==> src/rtl/regfile_wb_queue_if.sv <==
// Writeback bundle between the ALU/load paths, the register file write port
// and the decode bypass lookup. The queue is the slave side.
interface regfile_wb_queue_if #(
  parameter int DATA_W = 32,
  parameter int ADDR_W = 5,
  parameter int CNT_W  = 3
);
  logic              flush;
  logic              mem_valid;
  logic [ADDR_W-1:0] mem_addr;
  logic [DATA_W-1:0] mem_data;
  logic              mem_ready;
  logic              alu_valid;
  logic [ADDR_W-1:0] alu_addr;
  logic [DATA_W-1:0] alu_data;
  logic              alu_ready;
  logic              rf_write;
  logic [ADDR_W-1:0] rf_waddr;
  logic [DATA_W-1:0] rf_wdata;
  logic [ADDR_W-1:0] lookup_addr;
  logic              lookup_hit;
  logic [DATA_W-1:0] lookup_data;
  logic [CNT_W-1:0]  count;

  modport slave (
    input  flush, mem_valid, mem_addr, mem_data, alu_valid, alu_addr, alu_data, lookup_addr,
    output mem_ready, alu_ready, rf_write, rf_waddr, rf_wdata, lookup_hit, lookup_data, count
  );

  modport master (
    output flush, mem_valid, mem_addr, mem_data, alu_valid, alu_addr, alu_data, lookup_addr,
    input  mem_ready, alu_ready, rf_write, rf_waddr, rf_wdata, lookup_hit, lookup_data, count
  );
endinterface

==> src/rtl/regfile_wb_queue.sv <==
// In-order writeback queue feeding the MIPS32 register file write port,
// with a youngest-match bypass lookup over the pending entries.
module regfile_wb_queue #(
  parameter int DATA_W = 32,
  parameter int ADDR_W = 5,
  parameter int DEPTH  = 4
) (
  input  logic               i_clk,
  input  logic               i_rst_n,
  regfile_wb_queue_if.slave  io_wb
);
  localparam int PTR_W = $clog2(DEPTH);
  localparam int CNT_W = PTR_W + 1;
  localparam logic [CNT_W-1:0] FULL   = CNT_W'(DEPTH);
  localparam logic [CNT_W-1:0] ALMOST = CNT_W'(DEPTH - 1);

  logic [ADDR_W-1:0] r_addr [DEPTH];
  logic [DATA_W-1:0] r_data [DEPTH];
  logic [PTR_W-1:0]  r_rd_ptr;
  logic [PTR_W-1:0]  r_wr_ptr;
  logic [CNT_W-1:0]  r_count;

  logic              w_mem_nz;
  logic              w_alu_nz;
  logic              w_mem_ready;
  logic              w_alu_ready;
  logic              w_mem_push;
  logic              w_alu_push;
  logic              w_pop;
  logic [PTR_W-1:0]  w_alu_wptr;
  logic [PTR_W-1:0]  w_wr_next;
  logic [PTR_W-1:0]  w_idx;
  logic              w_hit;
  logic [DATA_W-1:0] w_hit_data;

  assign w_mem_nz    = (io_wb.mem_addr != '0);
  assign w_alu_nz    = (io_wb.alu_addr != '0);
  assign w_mem_ready = (r_count < FULL);
  // A real load write claims a slot first, so the ALU needs two free slots.
  assign w_alu_ready = (io_wb.mem_valid && w_mem_nz) ? (r_count < ALMOST) : (r_count < FULL);
  assign w_mem_push  = io_wb.mem_valid && w_mem_ready && w_mem_nz;
  assign w_alu_push  = io_wb.alu_valid && w_alu_ready && w_alu_nz;
  assign w_pop       = (r_count != '0);
  assign w_alu_wptr  = r_wr_ptr + PTR_W'(w_mem_push);
  assign w_wr_next   = w_alu_wptr + PTR_W'(w_alu_push);

  always_ff @(posedge i_clk or negedge i_rst_n) begin
    if (!i_rst_n) begin
      for (int i = 0; i < DEPTH; i++) begin
        r_addr[i] <= '0;
        r_data[i] <= '0;
      end
      r_rd_ptr <= '0;
      r_wr_ptr <= '0;
      r_count  <= '0;
    end else if (io_wb.flush) begin
      r_rd_ptr <= '0;
      r_wr_ptr <= '0;
      r_count  <= '0;
    end else begin
      if (w_mem_push) begin
        r_addr[r_wr_ptr] <= io_wb.mem_addr;
        r_data[r_wr_ptr] <= io_wb.mem_data;
      end
      if (w_alu_push) begin
        r_addr[w_alu_wptr] <= io_wb.alu_addr;
        r_data[w_alu_wptr] <= io_wb.alu_data;
      end
      r_wr_ptr <= w_wr_next;
      if (w_pop) r_rd_ptr <= r_rd_ptr + 1'b1;
      r_count <= r_count + CNT_W'(w_mem_push) + CNT_W'(w_alu_push) - CNT_W'(w_pop);
    end
  end

  // Walk oldest to youngest so the last match left standing is the youngest.
  always_comb begin
    w_idx      = '0;
    w_hit      = 1'b0;
    w_hit_data = '0;
    for (int i = 0; i < DEPTH; i++) begin
      w_idx = r_rd_ptr + PTR_W'(i);
      if ((CNT_W'(i) < r_count) && (io_wb.lookup_addr != '0) &&
          (r_addr[w_idx] == io_wb.lookup_addr)) begin
        w_hit      = 1'b1;
        w_hit_data = r_data[w_idx];
      end
    end
  end

  assign io_wb.mem_ready   = w_mem_ready;
  assign io_wb.alu_ready   = w_alu_ready;
  assign io_wb.rf_write    = w_pop;
  assign io_wb.rf_waddr    = w_pop ? r_addr[r_rd_ptr] : '0;
  assign io_wb.rf_wdata    = w_pop ? r_data[r_rd_ptr] : '0;
  assign io_wb.lookup_hit  = w_hit;
  assign io_wb.lookup_data = w_hit_data;
  assign io_wb.count       = r_count;
endmodule

==> src/flat_wrapper.sv <==
// flat-port wrapper written by rule: the top's interface ports become plain ports
module regfile_wb_queue_flat 
#(
  parameter int DATA_W = 32,
  parameter int ADDR_W = 5,
  parameter int DEPTH  = 4
)
  (i_clk, i_rst_n, io_wb_flush, io_wb_mem_valid, io_wb_mem_addr, io_wb_mem_data, io_wb_alu_valid, io_wb_alu_addr, io_wb_alu_data, io_wb_lookup_addr, io_wb_mem_ready, io_wb_alu_ready, io_wb_rf_write, io_wb_rf_waddr, io_wb_rf_wdata, io_wb_lookup_hit, io_wb_lookup_data, io_wb_count);
  regfile_wb_queue_if #(.DATA_W(DATA_W), .ADDR_W(ADDR_W), .CNT_W(3)) io_wb_i ();
  input  logic i_clk;
  input  logic i_rst_n;
  input wire logic [$bits(io_wb_i.flush)-1:0] io_wb_flush;
  input wire logic [$bits(io_wb_i.mem_valid)-1:0] io_wb_mem_valid;
  input wire logic [$bits(io_wb_i.mem_addr)-1:0] io_wb_mem_addr;
  input wire logic [$bits(io_wb_i.mem_data)-1:0] io_wb_mem_data;
  input wire logic [$bits(io_wb_i.alu_valid)-1:0] io_wb_alu_valid;
  input wire logic [$bits(io_wb_i.alu_addr)-1:0] io_wb_alu_addr;
  input wire logic [$bits(io_wb_i.alu_data)-1:0] io_wb_alu_data;
  input wire logic [$bits(io_wb_i.lookup_addr)-1:0] io_wb_lookup_addr;
  output wire logic [$bits(io_wb_i.mem_ready)-1:0] io_wb_mem_ready;
  output wire logic [$bits(io_wb_i.alu_ready)-1:0] io_wb_alu_ready;
  output wire logic [$bits(io_wb_i.rf_write)-1:0] io_wb_rf_write;
  output wire logic [$bits(io_wb_i.rf_waddr)-1:0] io_wb_rf_waddr;
  output wire logic [$bits(io_wb_i.rf_wdata)-1:0] io_wb_rf_wdata;
  output wire logic [$bits(io_wb_i.lookup_hit)-1:0] io_wb_lookup_hit;
  output wire logic [$bits(io_wb_i.lookup_data)-1:0] io_wb_lookup_data;
  output wire logic [$bits(io_wb_i.count)-1:0] io_wb_count;
  assign io_wb_i.flush = io_wb_flush;
  assign io_wb_i.mem_valid = io_wb_mem_valid;
  assign io_wb_i.mem_addr = io_wb_mem_addr;
  assign io_wb_i.mem_data = io_wb_mem_data;
  assign io_wb_i.alu_valid = io_wb_alu_valid;
  assign io_wb_i.alu_addr = io_wb_alu_addr;
  assign io_wb_i.alu_data = io_wb_alu_data;
  assign io_wb_i.lookup_addr = io_wb_lookup_addr;
  assign io_wb_mem_ready = io_wb_i.mem_ready;
  assign io_wb_alu_ready = io_wb_i.alu_ready;
  assign io_wb_rf_write = io_wb_i.rf_write;
  assign io_wb_rf_waddr = io_wb_i.rf_waddr;
  assign io_wb_rf_wdata = io_wb_i.rf_wdata;
  assign io_wb_lookup_hit = io_wb_i.lookup_hit;
  assign io_wb_lookup_data = io_wb_i.lookup_data;
  assign io_wb_count = io_wb_i.count;
  regfile_wb_queue #(.DATA_W(DATA_W), .ADDR_W(ADDR_W), .DEPTH(DEPTH)) u_core (.i_clk(i_clk), .i_rst_n(i_rst_n), .io_wb(io_wb_i));
endmodule
==> config.mk <==
export PLATFORM = asap7
export DESIGN_NAME = regfile_wb_queue_flat
export DESIGN_NICKNAME = d
export VERILOG_FILES = /design/src/rtl/regfile_wb_queue_if.sv /design/src/rtl/regfile_wb_queue.sv /design/src/flat_wrapper.sv
export SDC_FILE = /design/constraint.sdc
export NUM_CORES = 1
export LEC_CHECK = 0
export ABC_AREA = 1
export ABC_CLOCK_PERIOD_IN_PS = 500
export BUFFER_PORTS_ARGS = -buffer_cell BUFx2_ASAP7_75t_R
export CAP_MARGIN = 30
export CELL_PAD_IN_SITES_DETAIL_PLACEMENT = 0
export CELL_PAD_IN_SITES_GLOBAL_PLACEMENT = 2
export CORE_MARGIN = 1
export CORE_UTILIZATION = 42
export CORNER = BC
export DETAILED_ROUTE_END_ITERATION = 16
export PLACE_DENSITY = 0.85
export SLEW_MARGIN = 20
export SYNTH_ARGS = -nofsm -noshare
export SYNTH_HDL_FRONTEND = slang
export SYNTH_SLANG_ARGS = --single-unit
==> constraint.sdc <==
# times in ps, capacitances in fF
create_clock -name i_clk -period 500 [get_ports i_clk]
set_clock_uncertainty 20 [all_clocks]
set_input_delay 25 -clock i_clk [delete_from_list [all_inputs] [get_ports i_clk]]
set_output_delay 25 -clock i_clk [all_outputs]
set_load 5 [all_outputs]
==> asap7_excerpts/config.mk <==
# From asap7/config.mk (excerpt)
# The design's config.mk overrides what is set with ?=.
export DONT_USE_CELLS          = *x1p*_ASAP7* *xp*_ASAP7*
export DONT_USE_CELLS          += SDF* ICG*
export MIN_ROUTING_LAYER       ?= M2
export MIN_CLK_ROUTING_LAYER   ?= M4
export MAX_ROUTING_LAYER       ?= M7
==> asap7_excerpts/tech.lef <==
# From asap7/lef/asap7_tech_1x_201209.lef (excerpt)
LAYER M1
  TYPE ROUTING ;
  DIRECTION VERTICAL ;
  PITCH 0.036 ;
  WIDTH 0.018 ;
END M1
LAYER M2
  TYPE ROUTING ;
  DIRECTION HORIZONTAL ;
  WIDTH 0.018 ;
  PITCH 0.045 0.036 ;
END M2
LAYER M3
  TYPE ROUTING ;
  DIRECTION VERTICAL ;
  PITCH 0.036 ;
  WIDTH 0.018 ;
END M3
LAYER M4
  TYPE ROUTING ;
  DIRECTION HORIZONTAL ;
  PITCH 0.048 ;
  WIDTH 0.024 ;
END M4
LAYER M5
  TYPE ROUTING ;
  DIRECTION VERTICAL ;
  PITCH 0.048 ;
  WIDTH 0.024 ;
END M5
LAYER M6
  TYPE ROUTING ;
  DIRECTION HORIZONTAL ;
  PITCH 0.064 ;
  WIDTH 0.032 ;
END M6
LAYER M7
  TYPE ROUTING ;
  DIRECTION VERTICAL ;
  PITCH 0.064 ;
  WIDTH 0.032 ;
  TYPE ROUTING ;
  DIRECTION VERTICAL ;
END M7
# From asap7/lef/asap7sc7p5t_28_R_1x_220121a.lef (excerpt)
SITE asap7sc7p5t
  CLASS CORE ;
  SIZE 0.054 BY 0.270 ;
END asap7sc7p5t
==> asap7_excerpts/setRC.tcl <==
# From asap7/setRC.tcl (excerpt)
# Resistance in kohm and capacitance in fF, per um of wire. Final timing uses extracted values instead.
set_layer_rc -layer M2 -resistance 4.62311E-02 -capacitance 1.84542E-01
set_layer_rc -layer M3 -resistance 3.63251E-02 -capacitance 1.53955E-01
set_layer_rc -layer M4 -resistance 2.03083E-02 -capacitance 1.89434E-01
set_layer_rc -layer M5 -resistance 1.93005E-02 -capacitance 1.71593E-01
set_layer_rc -layer M6 -resistance 1.18619E-02 -capacitance 1.76146E-01
set_layer_rc -layer M7 -resistance 1.25311E-02 -capacitance 1.47030E-01
set_wire_rc -signal -resistance 3.23151E-02 -capacitance 1.73323E-01
set_wire_rc -clock -resistance 5.13971E-02 -capacitance 1.44549E-01
==> asap7_excerpts/cells.lib <==
/* Excerpt of the cell library that the flow read, with its values unchanged. Cells: for some kinds
   of gate, the type with the most total area after synthesis (run 1). It also covers part of the
   worst setup path after layout (run 1). Some of that path's arcs have their delay table, with only
   the index points near the path's slews and loads. Of an arc's conditions, only those that set its
   delay on the path are kept. Further tables are examples, with their first few index points only.
   All files have the units and conditions of the first. Other cells, attributes and tables are
   omitted. */
/* asap7/lib/NLDM/asap7sc7p5t_AO_RVT_FF_nldm_211120.lib.gz */
library (asap7sc7p5t_AO_RVT_FF_nldm_211120) {
  delay_model : table_lookup;
  capacitive_load_unit (1,ff);
  leakage_power_unit : "1pW";
  time_unit : "1ps";
  voltage_unit : "1V";
  input_threshold_pct_fall : 50;
  input_threshold_pct_rise : 50;
  nom_temperature : 0;
  nom_voltage : 0.77;
  output_threshold_pct_fall : 50;
  output_threshold_pct_rise : 50;
  slew_lower_threshold_pct_fall : 10;
  slew_lower_threshold_pct_rise : 10;
  slew_upper_threshold_pct_fall : 90;
  slew_upper_threshold_pct_rise : 90;
  operating_conditions (PVT_0P77V_0C) {
    process : 1;
    temperature : 0;
    voltage : 0.77;
  }
  cell (AO21x1_ASAP7_75t_R) {
    area : 0.08748;
    leakage_power () {
      value : 82.0151;
    }
    pin (Y) {
      direction : output;
      function : "(A1 * A2) + (B)";
    }
    pin (A1) {
      direction : input;
      capacitance : 0.620008;
    }
    pin (A2) {
      direction : input;
      capacitance : 0.634173;
    }
    pin (B) {
      direction : input;
      capacitance : 0.634463;
    }
  }
}
/* asap7/lib/NLDM/asap7sc7p5t_INVBUF_RVT_FF_nldm_220122.lib.gz */
library (asap7sc7p5t_INVBUF_RVT_FF_nldm_211120) {
  lu_table_template (delay_template_7x7_x1) {
    variable_1 : input_net_transition;
    variable_2 : total_output_net_capacitance;
  }
  cell (BUFx2_ASAP7_75t_R) {
    area : 0.0729;
    pin (Y) {
      direction : output;
      function : "A";
      timing () {
        related_pin : "A";
        timing_sense : positive_unate;
        timing_type : combinational;
        cell_fall (delay_template_7x7_x1) {
          index_1 ("10, 20");
          index_2 ("2.88, 5.76, 11.52");
          values ( \
            "17.2451, 21.0313, 27.9712", \
            "20.3794, 24.1683, 31.066" \
          );
        }
      }
    }
    pin (A) {
      direction : input;
      capacitance : 0.577042;
    }
  }
}
/* asap7/lib/NLDM/asap7sc7p5t_OA_RVT_FF_nldm_211120.lib.gz */
library (asap7sc7p5t_OA_RVT_FF_nldm_211120) {
  cell (OAI21x1_ASAP7_75t_R) {
    area : 0.11664;
    leakage_power () {
      value : 91.5746;
    }
    pin (Y) {
      direction : output;
      function : "(!A1 * !A2) + (!B)";
    }
    pin (A1) {
      direction : input;
      capacitance : 1.23921;
    }
    pin (A2) {
      direction : input;
      capacitance : 1.07892;
    }
    pin (B) {
      direction : input;
      capacitance : 1.37889;
    }
  }
}
/* asap7/lib/NLDM/asap7sc7p5t_SIMPLE_RVT_FF_nldm_211120.lib.gz */
library (asap7sc7p5t_SIMPLE_RVT_FF_nldm_250407) {
  lu_table_template (delay_template_7x7) {
    variable_1 : input_net_transition;
    variable_2 : total_output_net_capacitance;
  }
  cell (NAND2x1_ASAP7_75t_R) {
    area : 0.08748;
    cell_leakage_power : 73.0228;
    leakage_power () {
      value : 73.0228;
    }
    pin (Y) {
      direction : output;
      function : "(!A) + (!B)";
      timing () {
        related_pin : "A";
        timing_sense : negative_unate;
        timing_type : combinational;
        cell_fall (delay_template_7x7) {
          index_1 ("10, 20");
          index_2 ("0.72, 1.44, 2.88");
          values ( \
            "6.52672, 8.19198, 11.166", \
            "7.63134, 9.55224, 12.9468" \
          );
        }
      }
    }
    pin (A) {
      direction : input;
      capacitance : 1.07898;
    }
    pin (B) {
      direction : input;
      capacitance : 1.08055;
    }
  }
  cell (NOR2x1_ASAP7_75t_R) {
    area : 0.08748;
    cell_leakage_power : 45.8729;
    leakage_power () {
      value : 45.8729;
    }
    pin (Y) {
      direction : output;
      function : "(!A * !B)";
      timing () {
        related_pin : "B";
        timing_sense : negative_unate;
        timing_type : combinational;
        cell_rise (delay_template_7x7) {
          index_1 ("20, 40, 80");
          index_2 ("0.72, 1.44");
          values ( \
            "9.11875, 11.9025", \
            "11.4874, 15.1058", \
            "14.5919, 19.3293" \
          );
        }
      }
    }
    pin (A) {
      direction : input;
      capacitance : 1.08944;
    }
    pin (B) {
      direction : input;
      capacitance : 1.10419;
    }
  }
  cell (XNOR2x2_ASAP7_75t_R) {
    area : 0.16038;
    pin (Y) {
      direction : output;
      function : "(A * B) + (!A * !B)";
      timing () {
        related_pin : "A";
        timing_sense : negative_unate;
        timing_type : combinational;
        when : "!B";
        cell_fall (delay_template_7x7) {
          index_1 ("80, 160");
          index_2 ("1.44, 2.88, 5.76");
          values ( \
            "35.9253, 38.4857, 42.7374", \
            "41.8263, 44.3964, 48.6466" \
          );
        }
      }
    }
    pin (A) {
      direction : input;
      capacitance : 1.08224;
    }
    pin (B) {
      direction : input;
      capacitance : 1.01434;
    }
  }
}
/* asap7/lib/NLDM/asap7sc7p5t_SEQ_RVT_FF_nldm_220123.lib */
library (asap7sc7p5t_SEQ_RVT_FF_nldm_220123) {
  lu_table_template (delay_template_7x7) {
    variable_1 : input_net_transition;
    variable_2 : total_output_net_capacitance;
  }
  power_lut_template (passive_power_template_7x1) {
    variable_1 : input_transition_time;
  }
  cell (DFFASRHQNx1_ASAP7_75t_R) {
    area : 0.37908;
    leakage_power () {
      value : 190.671;
    }
    pin (QN) {
      direction : output;
      function : "IQN";
      timing () {
        related_pin : "CLK";
        timing_sense : non_unate;
        timing_type : rising_edge;
        cell_rise (delay_template_7x7) {
          index_1 ("10, 20");
          index_2 ("5.76, 11.52, 23.04");
          values ( \
            "57.5094, 74.0094, 104.727", \
            "60.2201, 76.7139, 107.432" \
          );
        }
      }
    }
    pin (CLK) {
      direction : input;
      capacitance : 0.503152;
      internal_power () {
        when : "(!D * !RESETN * !SETN * !QN)";
        rise_power (passive_power_template_7x1) {
          index_1 ("5, 10");
          values ( \
            "0.3345, 0.32966" \
          );
        }
      }
    }
    pin (D) {
      direction : input;
      capacitance : 0.623429;
    }
    pin (RESETN) {
      direction : input;
      capacitance : 0.802909;
    }
    pin (SETN) {
      direction : input;
      capacitance : 1.16446;
    }
    ff (IQN,IQNN) {
      clear : "!SETN";
      clocked_on : "CLK";
      next_state : "!D";
      preset : "!RESETN";
    }
  }
}
Use of the excerpt's cells after synthesis (run 1)
{ "synth_cell_usage": {"columns": ["lib_cell", "count", "area_um2"], "rows": [
  ["DFFASRHQNx1", 155, 58.757],
  ["NAND2x1", 594, 51.963],
  ["OAI21x1", 256, 29.860],
  ["NOR2x1", 265, 23.182],
  ["AO21x1", 261, 22.832],
  ["BUFx2", 119, 8.675],
  ["XNOR2x2", 1, 0.160],
  ["other types (23)", 696, 63.569],
  ["all cells", 2347, 258.999]
]} }

Cell delays on the worst setup path of the routed design (run 1)
With extracted wires. A load is pins plus wire; the timer also models wire resistance, so a delay can differ from the table's value at that load.
{ "layout_path_start": {"kind": "register to output", "launch_clk_at_ps": 61.3} }
{ "layout_path_arcs": {"columns": ["lib_cell", "pins", "edges", "wire_delay_in_ps", "input_slew_ps", "load_fF", "cell_delay_ps", "t_out_ps"], "rows": [
  ["DFFASRHQNx1", "CLK->QN", "rise->rise", 0.0, 10.9, 5.92, 58.1, 119.4],
  ["BUFx6f", "A->Y", "rise->rise", 0.3, 45.5, 85.97, 46.9, 166.6],
  ["XNOR2x2", "A->Y", "rise->fall", 3.4, 103.7, 2.34, 39.2, 209.2],
  ["BUFx6f", "A->Y", "fall->fall", 0.2, 12.8, 20.11, 19.5, 228.9],
  ["NAND2x1", "A->Y", "fall->rise", 5.7, 28.7, 1.12, 15.6, 250.1],
  ["NAND2x1", "A->Y", "rise->fall", 0.0, 16.4, 1.13, 8.2, 258.4],
  ["XOR2x2", "A->Y", "fall->fall", 0.1, 11.8, 1.46, 20.8, 279.4],
  ["NAND3x1", "A->Y", "fall->rise", 0.1, 8.8, 3.55, 16.1, 295.6],
  ["NOR3x2", "C->Y", "rise->fall", 0.5, 31.4, 20.53, 36.4, 332.5],
  ["BUFx6f", "A->Y", "fall->fall", 4.0, 70.4, 29.90, 31.0, 367.5],
  ["NOR2x1", "B->Y", "fall->rise", 20.3, 69.9, 1.42, 18.1, 406.0],
  ["AOI21x1", "A1->Y", "rise->fall", 0.1, 23.8, 0.67, 9.9, 416.0],
  ["BUFx2", "A->Y", "fall->fall", 0.1, 11.5, 5.23, 20.5, 436.5]
]} }
{ "layout_capture": {"arrival_time_ps": 437.0, "required_ps": 455.0, "path_slack_ps": 18.0} }

==> impl_metrics.env, run 1 <==
export IMPL_swShare_pct=51.3
export IMPL_drtPass1Iterations=4
export IMPL_htree_levels=4
export IMPL_regArea_sq_um=58.8
export IMPL_layout_common_cells="NAND2x1 (594), BUFx2 (578), NOR2x1 (265)"
export IMPL_die_w_microns=26.8
export IMPL_initial_core_util_pct=42.5
export IMPL_avgSynthCellArea_sq_um=0.110
export IMPL_min_period_over_period_pct=96.4
export IMPL_m4_usage_pct=2.27
export IMPL_netlist_instances=2347
export IMPL_rsz0062_at_grt="no"
export IMPL_grt_total_usage_pct=11.8
export IMPL_die_y_microns=26.8
export IMPL_ir_worst_vdd_mv=6.84
export IMPL_clock_latency_ps=63
export IMPL_cts_tree="done"
export IMPL_drt_iter0_drc=261
export IMPL_layout_min_cycle_time_ps=482
export IMPL_layout_commonest_cell="NAND2x1"
export IMPL_cp_cell_sequence="BUFx6f, XNOR2x2, BUFx6f, NAND2x1, NAND2x1, XOR2x2, NAND3x1, NOR3x2, BUFx6f, NOR2x1, AOI21x1, BUFx2"
export IMPL_drive_above_1_share_pct=30.3
export IMPL_worstSetupPathType="reg -> out"
export IMPL_cp_max_fo=85
export IMPL_wl_mm=6.98
export IMPL_layout_nets=3049
export IMPL_p_per_area_nw_per_um2=15800
export IMPL_end_kind="primary output"
export IMPL_combinationalPowerShare_pct=72.1
export IMPL_critPathMaxStageDelay_ps=58
export IMPL_path_delay_family="buffers and inverters"
export IMPL_internal_power_w=0.00240
export IMPL_die_area_sq_um=720
export IMPL_slew_viol_final=0
export IMPL_synth_seq_area_share_pct=22.7
export IMPL_cts_buffers=17
export IMPL_antenna_left=0
export IMPL_drv_cap=0
export IMPL_cpMostUsedCell="BUFx6f"
export IMPL_fin_ws_ps=18.0
export IMPL_synth_area_sq_um=259
export IMPL_ys_warn_count=1
export IMPL_drc=0
export IMPL_grt_pass1_vias=20200
export IMPL_netlist_cell_type_count=30
export IMPL_overflow=0
export IMPL_via_per_inst=6.78
export IMPL_clockRootBuffer="BUFx8"
export IMPL_cp_num_buf_inv=4
export IMPL_portBuffers=159
export IMPL_rows=91
export IMPL_place_congestion=0.570
export IMPL_multi_input_area_sq_um=176
export IMPL_p_sw_w=0.00252
export IMPL_hold_ws_ps=3.99
export IMPL_seq_power_share_pct=15.6
export IMPL_area_growth_pct=20.1
export IMPL_start_kind="flip-flop"
export IMPL_tns_ps=0
export IMPL_hold_viol=0
export IMPL_p_total_w=0.00492
export IMPL_cts_clk_slew_worst_paths_ps=12
export IMPL_gr_usage_m3_pct=25.6
export IMPL_coreArea_sq_um=609
export IMPL_use_m2_pct=26.6
export IMPL_dp_slack_ps=75.0
export IMPL_relSlewSlack_pct=34.7
export IMPL_ys_ff_latch=155
export IMPL_tightest_slew_ps=209
export IMPL_n_antenna_cell=0
export IMPL_status="complete, no violations"
export IMPL_wl_per_cell_microns=2.21
export IMPL_power_share_clock_pct=12.3
export IMPL_fillCellCount=3520
export IMPL_min_path_type="in -> reg"
export IMPL_arrival_ps=437
export IMPL_slowest_stage="DFFASRHQNx1"
export IMPL_pin_count=160
export IMPL_place_hpwl_mm=4.60
export IMPL_clock_path_buffers=2
export IMPL_busiest_layer="M2"
export IMPL_fmax_mhz=2070
export IMPL_required_ps=455
export IMPL_setup_viol=0
export IMPL_power_leakage_nw=194
export IMPL_numClockSinks=155
export IMPL_grt_pass1_wl_mm=10.7
export IMPL_grt_max_degree=142
export IMPL_vias=21400
## layout make-up
cell class                 instances  share of cell area (%)
multi-input combinational       1805                    56.5
clock buffer                      20                    1.91
clock inverter                    12                   0.727
inverter                         206                    2.91
timing repair buffer             624                    15.2
tie                              155                    2.18
tap                              182                    1.71
sequential                       155                    18.9
## synth_stat cells, drive strengths merged
cell / count / area [sq um]
AND3: 8 / 0.700
BUF: 180 / 15.5
AOI21: 103 / 12.0
XNOR2: 1 / 0.160
OR3: 1 / 0.0875
AND2: 214 / 18.8
FA: 1 / 0.204
TIEHI: 1 / 0.0437
DFFASRHQN: 155 / 58.8
NAND3: 37 / 5.93
OAI22: 1 / 0.146
OAI21: 256 / 29.9
NOR3: 36 / 6.04
XOR2: 9 / 1.44
AO21: 261 / 22.8
NOR2: 270 / 23.9
NAND2: 599 / 52.7
INV: 206 / 9.05
OA21: 7 / 0.714
OR2: 1 / 0.0875
## logic make-up after synthesis
group	share of synthesized area [%]
AOI/OAI and AO/OA	25.3
xor gates and xnor gates	0.619
DFF	22.7
other	0.0169
and+or+nand+nor	41.8
adders and majority gates	0.0788
buffers and inverters	9.50
## metrics by stage
| step | cells | cell area (sq um) | util, % |
|---|---|---|---|
| 6_report | 3159 | 311 | 51.1 |
| 5_1_grt | 3159 | 311 | 51.1 |
| 4_1_cts | 3155 | 310 | 51.0 |
| 3_5_place_dp | 2703 | 272 | 44.6 |
| 3_3_place_gp | 2703 | 272 | 44.6 |
| 2_1_floorplan | 2501 | 266 | - |
## state kept, by name, indices dropped and copies added, names as in the netlist
register / count
u_core.r_data: 128
u_core.io_wb.count: 3
u_core.r_addr: 20
u_core.r_wr_ptr: 2
u_core.r_rd_ptr: 2
## worst reg2reg max path, stage by stage (launching register included)
cell         delay (ps)
DFFASRHQNx1          59
AND2x2               25
AND2x4               17
NAND2x1              19
XOR2x2               32
INVx1                 8
NOR2x1               12
BUFx3                52
NAND2x1              37
BUFx2                18
AND2x2               14
BUFx2                13
OAI21x1               8
BUFx2                19
## power groups by stage
stage	sequential, W	clock [W]	combinational [W]
after global routing	0.000778	0.000631	0.00370
final	0.000767	0.000607	0.00354
after detailed placement	0.000776	0	0.00332
after global placement	0.000773	0	0.00330
after floorplan	0.000744	0	0.00299
after CTS	0.000768	0.000611	0.00352
## layer usage
| metal | vias up | wire [microns] |
|---|---|---|
| M5 | 0 | 119 |
| M3 | 961 | 3650 |
| M7 | - | 0 |
| M2 | 11900 | 2700 |
| M6 | 0 | 0 |
| M4 | 118 | 512 |
| M1 | 8450 | - |
## final timing paths
check / from / end / slack (ps) / depth (start not counted)
min in group asynchronous: i_rst_n / u_core.r_data[73]$_DFFE_PN0N_ / 15 / 7
max in group asynchronous: i_rst_n / u_core.r_data[23]$_DFFE_PN0N_ / 336 / 8
hold / removal: io_wb_mem_data[26] / u_core.r_data[90]$_DFFE_PN0N_ / 4 / 7
setup / recovery: u_core.r_rd_ptr[0]$_DFFE_PN0P_ / io_wb_lookup_data[14] / 18 / 12
setup reg to reg: u_core.io_wb.count[2]$_DFF_PN0_ / u_core.r_data[120]$_DFFE_PN0N_ / 130 / 13
hold reg to reg: u_core.r_data[16]$_DFFE_PN0N_ / u_core.r_data[16]$_DFFE_PN0N_ / 30 / 3
## repair_timing
| action | CTS | global route |
|---|---|---|
| hold buffers | 420 | 1 |
| endpoints found under the setup margin | 0 | 18 |
| hold endpoints to repair | 228 | 1 |
| setup buffers | 0 | 2 |
| gates resized for setup | 0 | 0 |
Power figures use the tool's default switching activity.
==> run 2, diff against run 1 <==
--- a/config.mk
+++ b/config.mk
@@ -6,17 +6,18 @@
 export NUM_CORES = 1
 export LEC_CHECK = 0
 export ABC_AREA = 1
-export ABC_CLOCK_PERIOD_IN_PS = 500
+export ABC_CLOCK_PERIOD_IN_PS = 620
 export BUFFER_PORTS_ARGS = -buffer_cell BUFx2_ASAP7_75t_R
 export CAP_MARGIN = 30
 export CELL_PAD_IN_SITES_DETAIL_PLACEMENT = 0
 export CELL_PAD_IN_SITES_GLOBAL_PLACEMENT = 2
+export CORE_ASPECT_RATIO = 1.75
 export CORE_MARGIN = 1
 export CORE_UTILIZATION = 42
 export CORNER = BC
 export DETAILED_ROUTE_END_ITERATION = 16
 export PLACE_DENSITY = 0.85
-export SLEW_MARGIN = 20
+export SLEW_MARGIN = 0
 export SYNTH_ARGS = -nofsm -noshare
 export SYNTH_HDL_FRONTEND = slang
 export SYNTH_SLANG_ARGS = --single-unit
==> constraint.sdc (replaced) <==
# times in ps, capacitances in fF
create_clock -name i_clk -period 620 [get_ports i_clk]
set_clock_uncertainty 20 [all_clocks]
set_input_delay 31 -clock i_clk [delete_from_list [all_inputs] [get_ports i_clk]]
set_output_delay 31 -clock i_clk [all_outputs]
set_load 5 [all_outputs]
==> run 2 against run 1 <==
Effect of this change:
- final area shrank 4.0%
- flip-flop and latch count is the same
- combinational power shrank 20%
- sequential share of layout area grew 0.78 points
- critical path depth shrank 1
- clock power shrank 14%
- register-to-register slack gained 84 ps
- via count shrank 2.9%
- total power shrank 20%
- sequential power shrank 20%
- count of clock-buffer cells in the layout grew 6
==> impl_metrics.env, run 2 (synthesis results as in run 1) <==
export IMPL_layout_min_cycle_time_ps=548
export IMPL_die_w_microns=20.8
export IMPL_drt_iter0_drc=303
export IMPL_placed_area_sq_um=273
export IMPL_die_area_sq_um=724
export IMPL_initial_core_util_pct=42.3
export IMPL_min_path_type="in -> reg"
export IMPL_drtPass1Iterations=4
export IMPL_place_congestion=0.562
export IMPL_cp_startpoint="u_core.r_rd_ptr[1]$_DFFE_PN0P_"
export IMPL_rsz0062_at_grt="no"
export IMPL_place_hpwl_mm=4.68
export IMPL_vias=20800
export IMPL_antenna_left=0
export IMPL_regMostFlops="u_core.r_data"
export IMPL_cts_resized=0
export IMPL_largest_register_ffs=128
export IMPL_ir_worst_vdd_mv=5.07
export IMPL_tns_ps=0
export IMPL_numClockSinks=155
export IMPL_rows=121
export IMPL_grt_total_usage_pct=12.3
export IMPL_end_kind="primary output"
export IMPL_fmax_mhz=1820
export IMPL_grt_pass1_vias=19200
export IMPL_cts_setup_buffers=0
export IMPL_layout_common_cells="NAND2x1 (594), BUFx2 (401), NOR2x1 (265)"
export IMPL_wl_mm=7.38
export IMPL_area_growth_pct=15.3
export IMPL_wl_per_cell_microns=2.43
export IMPL_cp_max_fo=45
export IMPL_drive_above_1_share_pct=25.6
export IMPL_coreArea_sq_um=612
export IMPL_hold_viol=0
export IMPL_tightest_slew_ps=241
export IMPL_p_per_area_nw_per_um2=13200
export IMPL_arrival_ps=497
export IMPL_power_leakage_nw=181
export IMPL_finish_utilization_pct=48.8
export IMPL_setup_viol=0
export IMPL_layout_commonest_cell="NAND2x1"
export IMPL_worstSetupPathType="reg -> out"
export IMPL_cts_buffers=17
export IMPL_slew_viol_final=0
export IMPL_clockRootBuffer="BUFx8"
export IMPL_required_ps=569
export IMPL_min_period_over_period_pct=88.4
export IMPL_cts_tree="done"
export IMPL_grt_pass1_wl_mm=11.0
export IMPL_grt_max_degree=139
export IMPL_n_antenna_cell=0
export IMPL_layout_nets=2861
export IMPL_drv_cap=0
export IMPL_relSlewSlack_pct=24.8
export IMPL_overflow=0
export IMPL_pin_count=160
export IMPL_fin_area_sq_um=299
export IMPL_htree_levels=4
export IMPL_start_kind="flip-flop"
export IMPL_die_y_microns=34.8
export IMPL_hold_start="io_wb_alu_addr[3]"
export IMPL_via_per_inst=6.86
export IMPL_clock_path_buffers=2
export IMPL_drc=0
export IMPL_reg2reg_from="u_core.io_wb.count[2]$_DFF_PN0_"
export IMPL_portBuffers=159
export IMPL_clock_latency_ps=62
export IMPL_r2r_slack_ps=214
export IMPL_cts_clk_slew_worst_paths_ps=13
export IMPL_status="complete, no violations"
==> run 2: cell types whose count changed in the layout (fill, tap and decap cells not counted), sizes merged <==
| cell | previous run | this run |
|---|---|---|
| CKINVDC | 5 | 0 |
| INV | 213 | 212 |
| BUF | 644 | 462 |
==> run 2: where the power goes <==
| group | switching, W | internal [W] | leakage, nW | total [W] |
|---|---|---|---|---|
| Combinational | 0.00172 | 0.00111 | 157 | 0.00282 |
| Sequential | 0.000121 | 0.000494 | 16.1 | 0.000615 |
| Clock | 0.000179 | 0.000342 | 7.63 | 0.000520 |
==> run 2: critical path, cell delays in order (launching register included) <==
cell and delay, ps:
DFFASRHQNx1 84, INVx2 55, AOI21x1 22, NOR2x1 11, XOR2x2 21, NAND2x1 17, NOR3x2 33, BUFx6f 34
AND2x2 41, NOR2x1 10, AOI21x1 13, BUFx2 22
==> run 2: path summary, 6_finish.rpt <==
path / to / cells past startpoint
worst max-delay path: io_wb_lookup_data[24] / 11
worst min-delay path: u_core.r_addr[18]$_DFFE_PN0N_ / 6
worst max register to register: u_core.r_data[120]$_DFFE_PN0N_ / 12
worst min register to register: u_core.r_data[31]$_DFFE_PN0N_ / 3
max in group asynchronous: u_core.r_data[13]$_DFFE_PN0N_ / 5
min in group asynchronous: u_core.r_data[65]$_DFFE_PN0N_ / 5
==> run 2: final cells by class <==
class | instances | area (sq um)
clock inverter | 6 | 0.496
clock buffer | 26 | 7.29
inverter | 206 | 9.05
tie | 155 | 6.78
timing repair buffer | 436 | 33.6
tap | 242 | 7.06
multi-input combinational | 1805 | 176
sequential | 155 | 58.8
fill | 3541 | 313
==> run 2: stage by stage <==
stage	hold WS (ps)	power, W	instances	setup WS (ps)
after floorplan	-5.90	0.00301	2501	306
after global placement	29.5	0.00330	2751	152
after detailed placement	29.4	0.00333	2753	145
after CTS	0.0254	0.00395	3029	75.0
after global routing	1.44	0.00409	3031	53.2
final	3.91	0.00396	3031	72.0
==> run 2: routing by layer <==
metal / vias up / global-route usage, % / wire length [microns]
M7: - / 0 / 0
M6: 0 / 0 / 0
M5: 0 / 1.76 / 99
M4: 94 / 2.34 / 631
M3: 1099 / 28.2 / 4030
M2: 11500 / 26.7 / 2620
M1: 8075 / - / -
==> run 2: timing repair <==
item,in CTS,in global routing
hold buffers,244,0
endpoints found under the hold margin,204,0
setup endpoints to repair,0,0
==> run 3, diff against run 2 <==
--- a/config.mk
+++ b/config.mk
@@ -8,7 +8,6 @@
 export ABC_AREA = 1
 export ABC_CLOCK_PERIOD_IN_PS = 620
 export BUFFER_PORTS_ARGS = -buffer_cell BUFx2_ASAP7_75t_R
-export CAP_MARGIN = 30
 export CELL_PAD_IN_SITES_DETAIL_PLACEMENT = 0
 export CELL_PAD_IN_SITES_GLOBAL_PLACEMENT = 2
 export CORE_ASPECT_RATIO = 1.75
==> constraint.sdc (replaced) <==
# times in ps, capacitances in fF
create_clock -name i_clk -period 620 [get_ports i_clk]
set_clock_uncertainty 20 [all_clocks]
set_input_delay 93 -clock i_clk [delete_from_list [all_inputs] [get_ports i_clk]]
set_output_delay 93 -clock i_clk [all_outputs]
set_load 5 [all_outputs]
==> run 3 against run 2 <==
Effect of this change:
- wire length shrank 5.2%
- flip-flop and latch count stayed put
- die area stayed put
- sequential share of layout area rose by 1.3 points
- first-iteration DRC count grew 14%
- critical path type unchanged
- critical endpoint is now io_wb_lookup_data[7]
==> impl_metrics.env, run 3 (synthesis results as in run 1) <==
export IMPL_hold_viol=0
export IMPL_worstSetupPathType="reg -> out"
export IMPL_die_area_sq_um=724
export IMPL_portBuffers=159
export IMPL_arrival_ps=475
export IMPL_hold_ws_ps=26.9
export IMPL_multi_input_area_sq_um=176
export IMPL_setup_viol=0
export IMPL_overflow=0
export IMPL_cp_max_fo=98
export IMPL_layout_min_cycle_time_ps=588
export IMPL_die_y_microns=34.8
export IMPL_regArea_sq_um=58.8
export IMPL_power_leakage_nw=167
export IMPL_ir_worst_vdd_mv=5.08
export IMPL_area_growth_pct=8.20
export IMPL_wl_per_cell_microns=2.51
export IMPL_required_ps=507
export IMPL_tns_ps=0
export IMPL_clock_latency_ps=61
export IMPL_tightest_slew_ps=210
export IMPL_n_antenna_cell=0
export IMPL_rsz0062_at_grt="no"
export IMPL_antenna_left=0
export IMPL_reg2reg_from="u_core.io_wb.count[2]$_DFF_PN0_"
export IMPL_drtPass1Iterations=4
export IMPL_critPathMaxStageDelay_ps=78
export IMPL_min_path_type="in -> async"
export IMPL_die_w_microns=20.8
export IMPL_place_hpwl_mm=4.74
export IMPL_cts_buffers=17
export IMPL_drv_cap=0
export IMPL_fillCellCount=3453
export IMPL_grt_pass1_wl_mm=10.4
export IMPL_finish_utilization_pct=45.8
export IMPL_cts_setup_buffers=0
export IMPL_cts_resized=0
export IMPL_fmax_mhz=1700
export IMPL_grt_pass1_vias=17800
export IMPL_drc=0
export IMPL_vias=19600
export IMPL_cp_startpoint="u_core.r_rd_ptr[0]$_DFFE_PN0P_"
export IMPL_initial_core_util_pct=42.3
export IMPL_numClockSinks=155
export IMPL_layout_common_cells="NAND2x1 (594), NOR2x1 (265), AO21x1 (261)"
export IMPL_slew_viol_final=0
export IMPL_grt_total_usage_pct=11.7
export IMPL_min_period_over_period_pct=94.8
export IMPL_layout_nets=2622
export IMPL_via_per_inst=7.02
export IMPL_cts_clk_slew_worst_paths_ps=13
export IMPL_grt_max_degree=99
export IMPL_cts_tree="done"
export IMPL_coreArea_sq_um=612
export IMPL_htree_levels=4
export IMPL_p_per_area_nw_per_um2=13500
export IMPL_largest_register_ffs=128
export IMPL_placed_area_sq_um=273
export IMPL_place_congestion=0.572
export IMPL_pin_count=160
export IMPL_slowest_stage="DFFASRHQNx1"
export IMPL_wl_mm=7.00
export IMPL_clock_path_buffers=2
export IMPL_regMostFlops="u_core.r_data"
export IMPL_cp_cell_sequence="BUFx6f, BUFx3, AND2x2, AO21x1, NOR2x1, AO21x1, NAND3x1, NAND2x1, NAND2x1, AOI21x1, BUFx2"
export IMPL_ctsHoldBuffers=0
export IMPL_clockRootBuffer="BUFx8"
export IMPL_fin_area_sq_um=280
export IMPL_drive_above_1_share_pct=18.7
export IMPL_status="complete, no violations"
export IMPL_drt_iter0_drc=345
export IMPL_layout_commonest_cell="NAND2x1"
export IMPL_relSlewSlack_pct=34.3
export IMPL_rows=121
export IMPL_start_kind="flip-flop"
export IMPL_end_kind="primary output"
## run 3: path summary, 6_finish.rpt
check,slack (ps),cells past startpoint,endpoint
setup / recovery,32,11,io_wb_lookup_data[7]
hold / removal,27,1,u_core.r_data[100]$_DFFE_PN0N_
setup reg to reg,250,10,u_core.r_data[116]$_DFFE_PN0N_
hold reg to reg,30,3,u_core.r_data[30]$_DFFE_PN0N_
max in group asynchronous,420,2,u_core.r_data[51]$_DFFE_PN0N_
min in group i_clk,30,3,u_core.r_data[30]$_DFFE_PN0N_
## run 3: metal layers
layer	routed length, microns	share of wire, %	track usage, %
M7	0	0	0
M6	0	0	0
M5	74	1.1	1.49
M4	541	7.7	2.46
M3	3800	54	26.5
M2	2590	37	25.6
## run 3: worst max-delay path: cells and delay by family, from the launching register on
| family | cells | cell delay (ps) |
|---|---|---|
| buffers and inverters | 3 | 126 |
| flip-flops | 1 | 78 |
| AND/OR/NAND/NOR | 5 | 79 |
| AO/OA/AOI/OAI | 3 | 48 |
## run 3: stage by stage
stage | total power [W] | worst slack, ps | std cells
after floorplan | 0.00301 | 211 | 2501
after global placement | 0.00329 | 109 | 2760
after global routing | 0.00392 | 14.5 | 2792
after CTS | 0.00378 | 41.5 | 2792
final | 0.00378 | 32.4 | 2792
after detailed placement | 0.00331 | 111 | 2760
## run 3: report_power, final
group          switching [W]  total [W]  internal [W]
Combinational        0.00167    0.00269       0.00102
Sequential          0.000127   0.000620      0.000494
Clock               0.000194   0.000467      0.000273
## run 3: cell type report
cell class                      count  share of cell area [%]
Multi-Input combinational cell   1805                    62.7
Clock inverter                     14                   0.619
Tie cell                          155                    2.42
Inverter                          206                    3.23
Timing Repair Buffer              197                    5.56
Clock buffer                       18                    1.98
Sequential cell                   155                    21.0
Tap cell                          242                    2.52
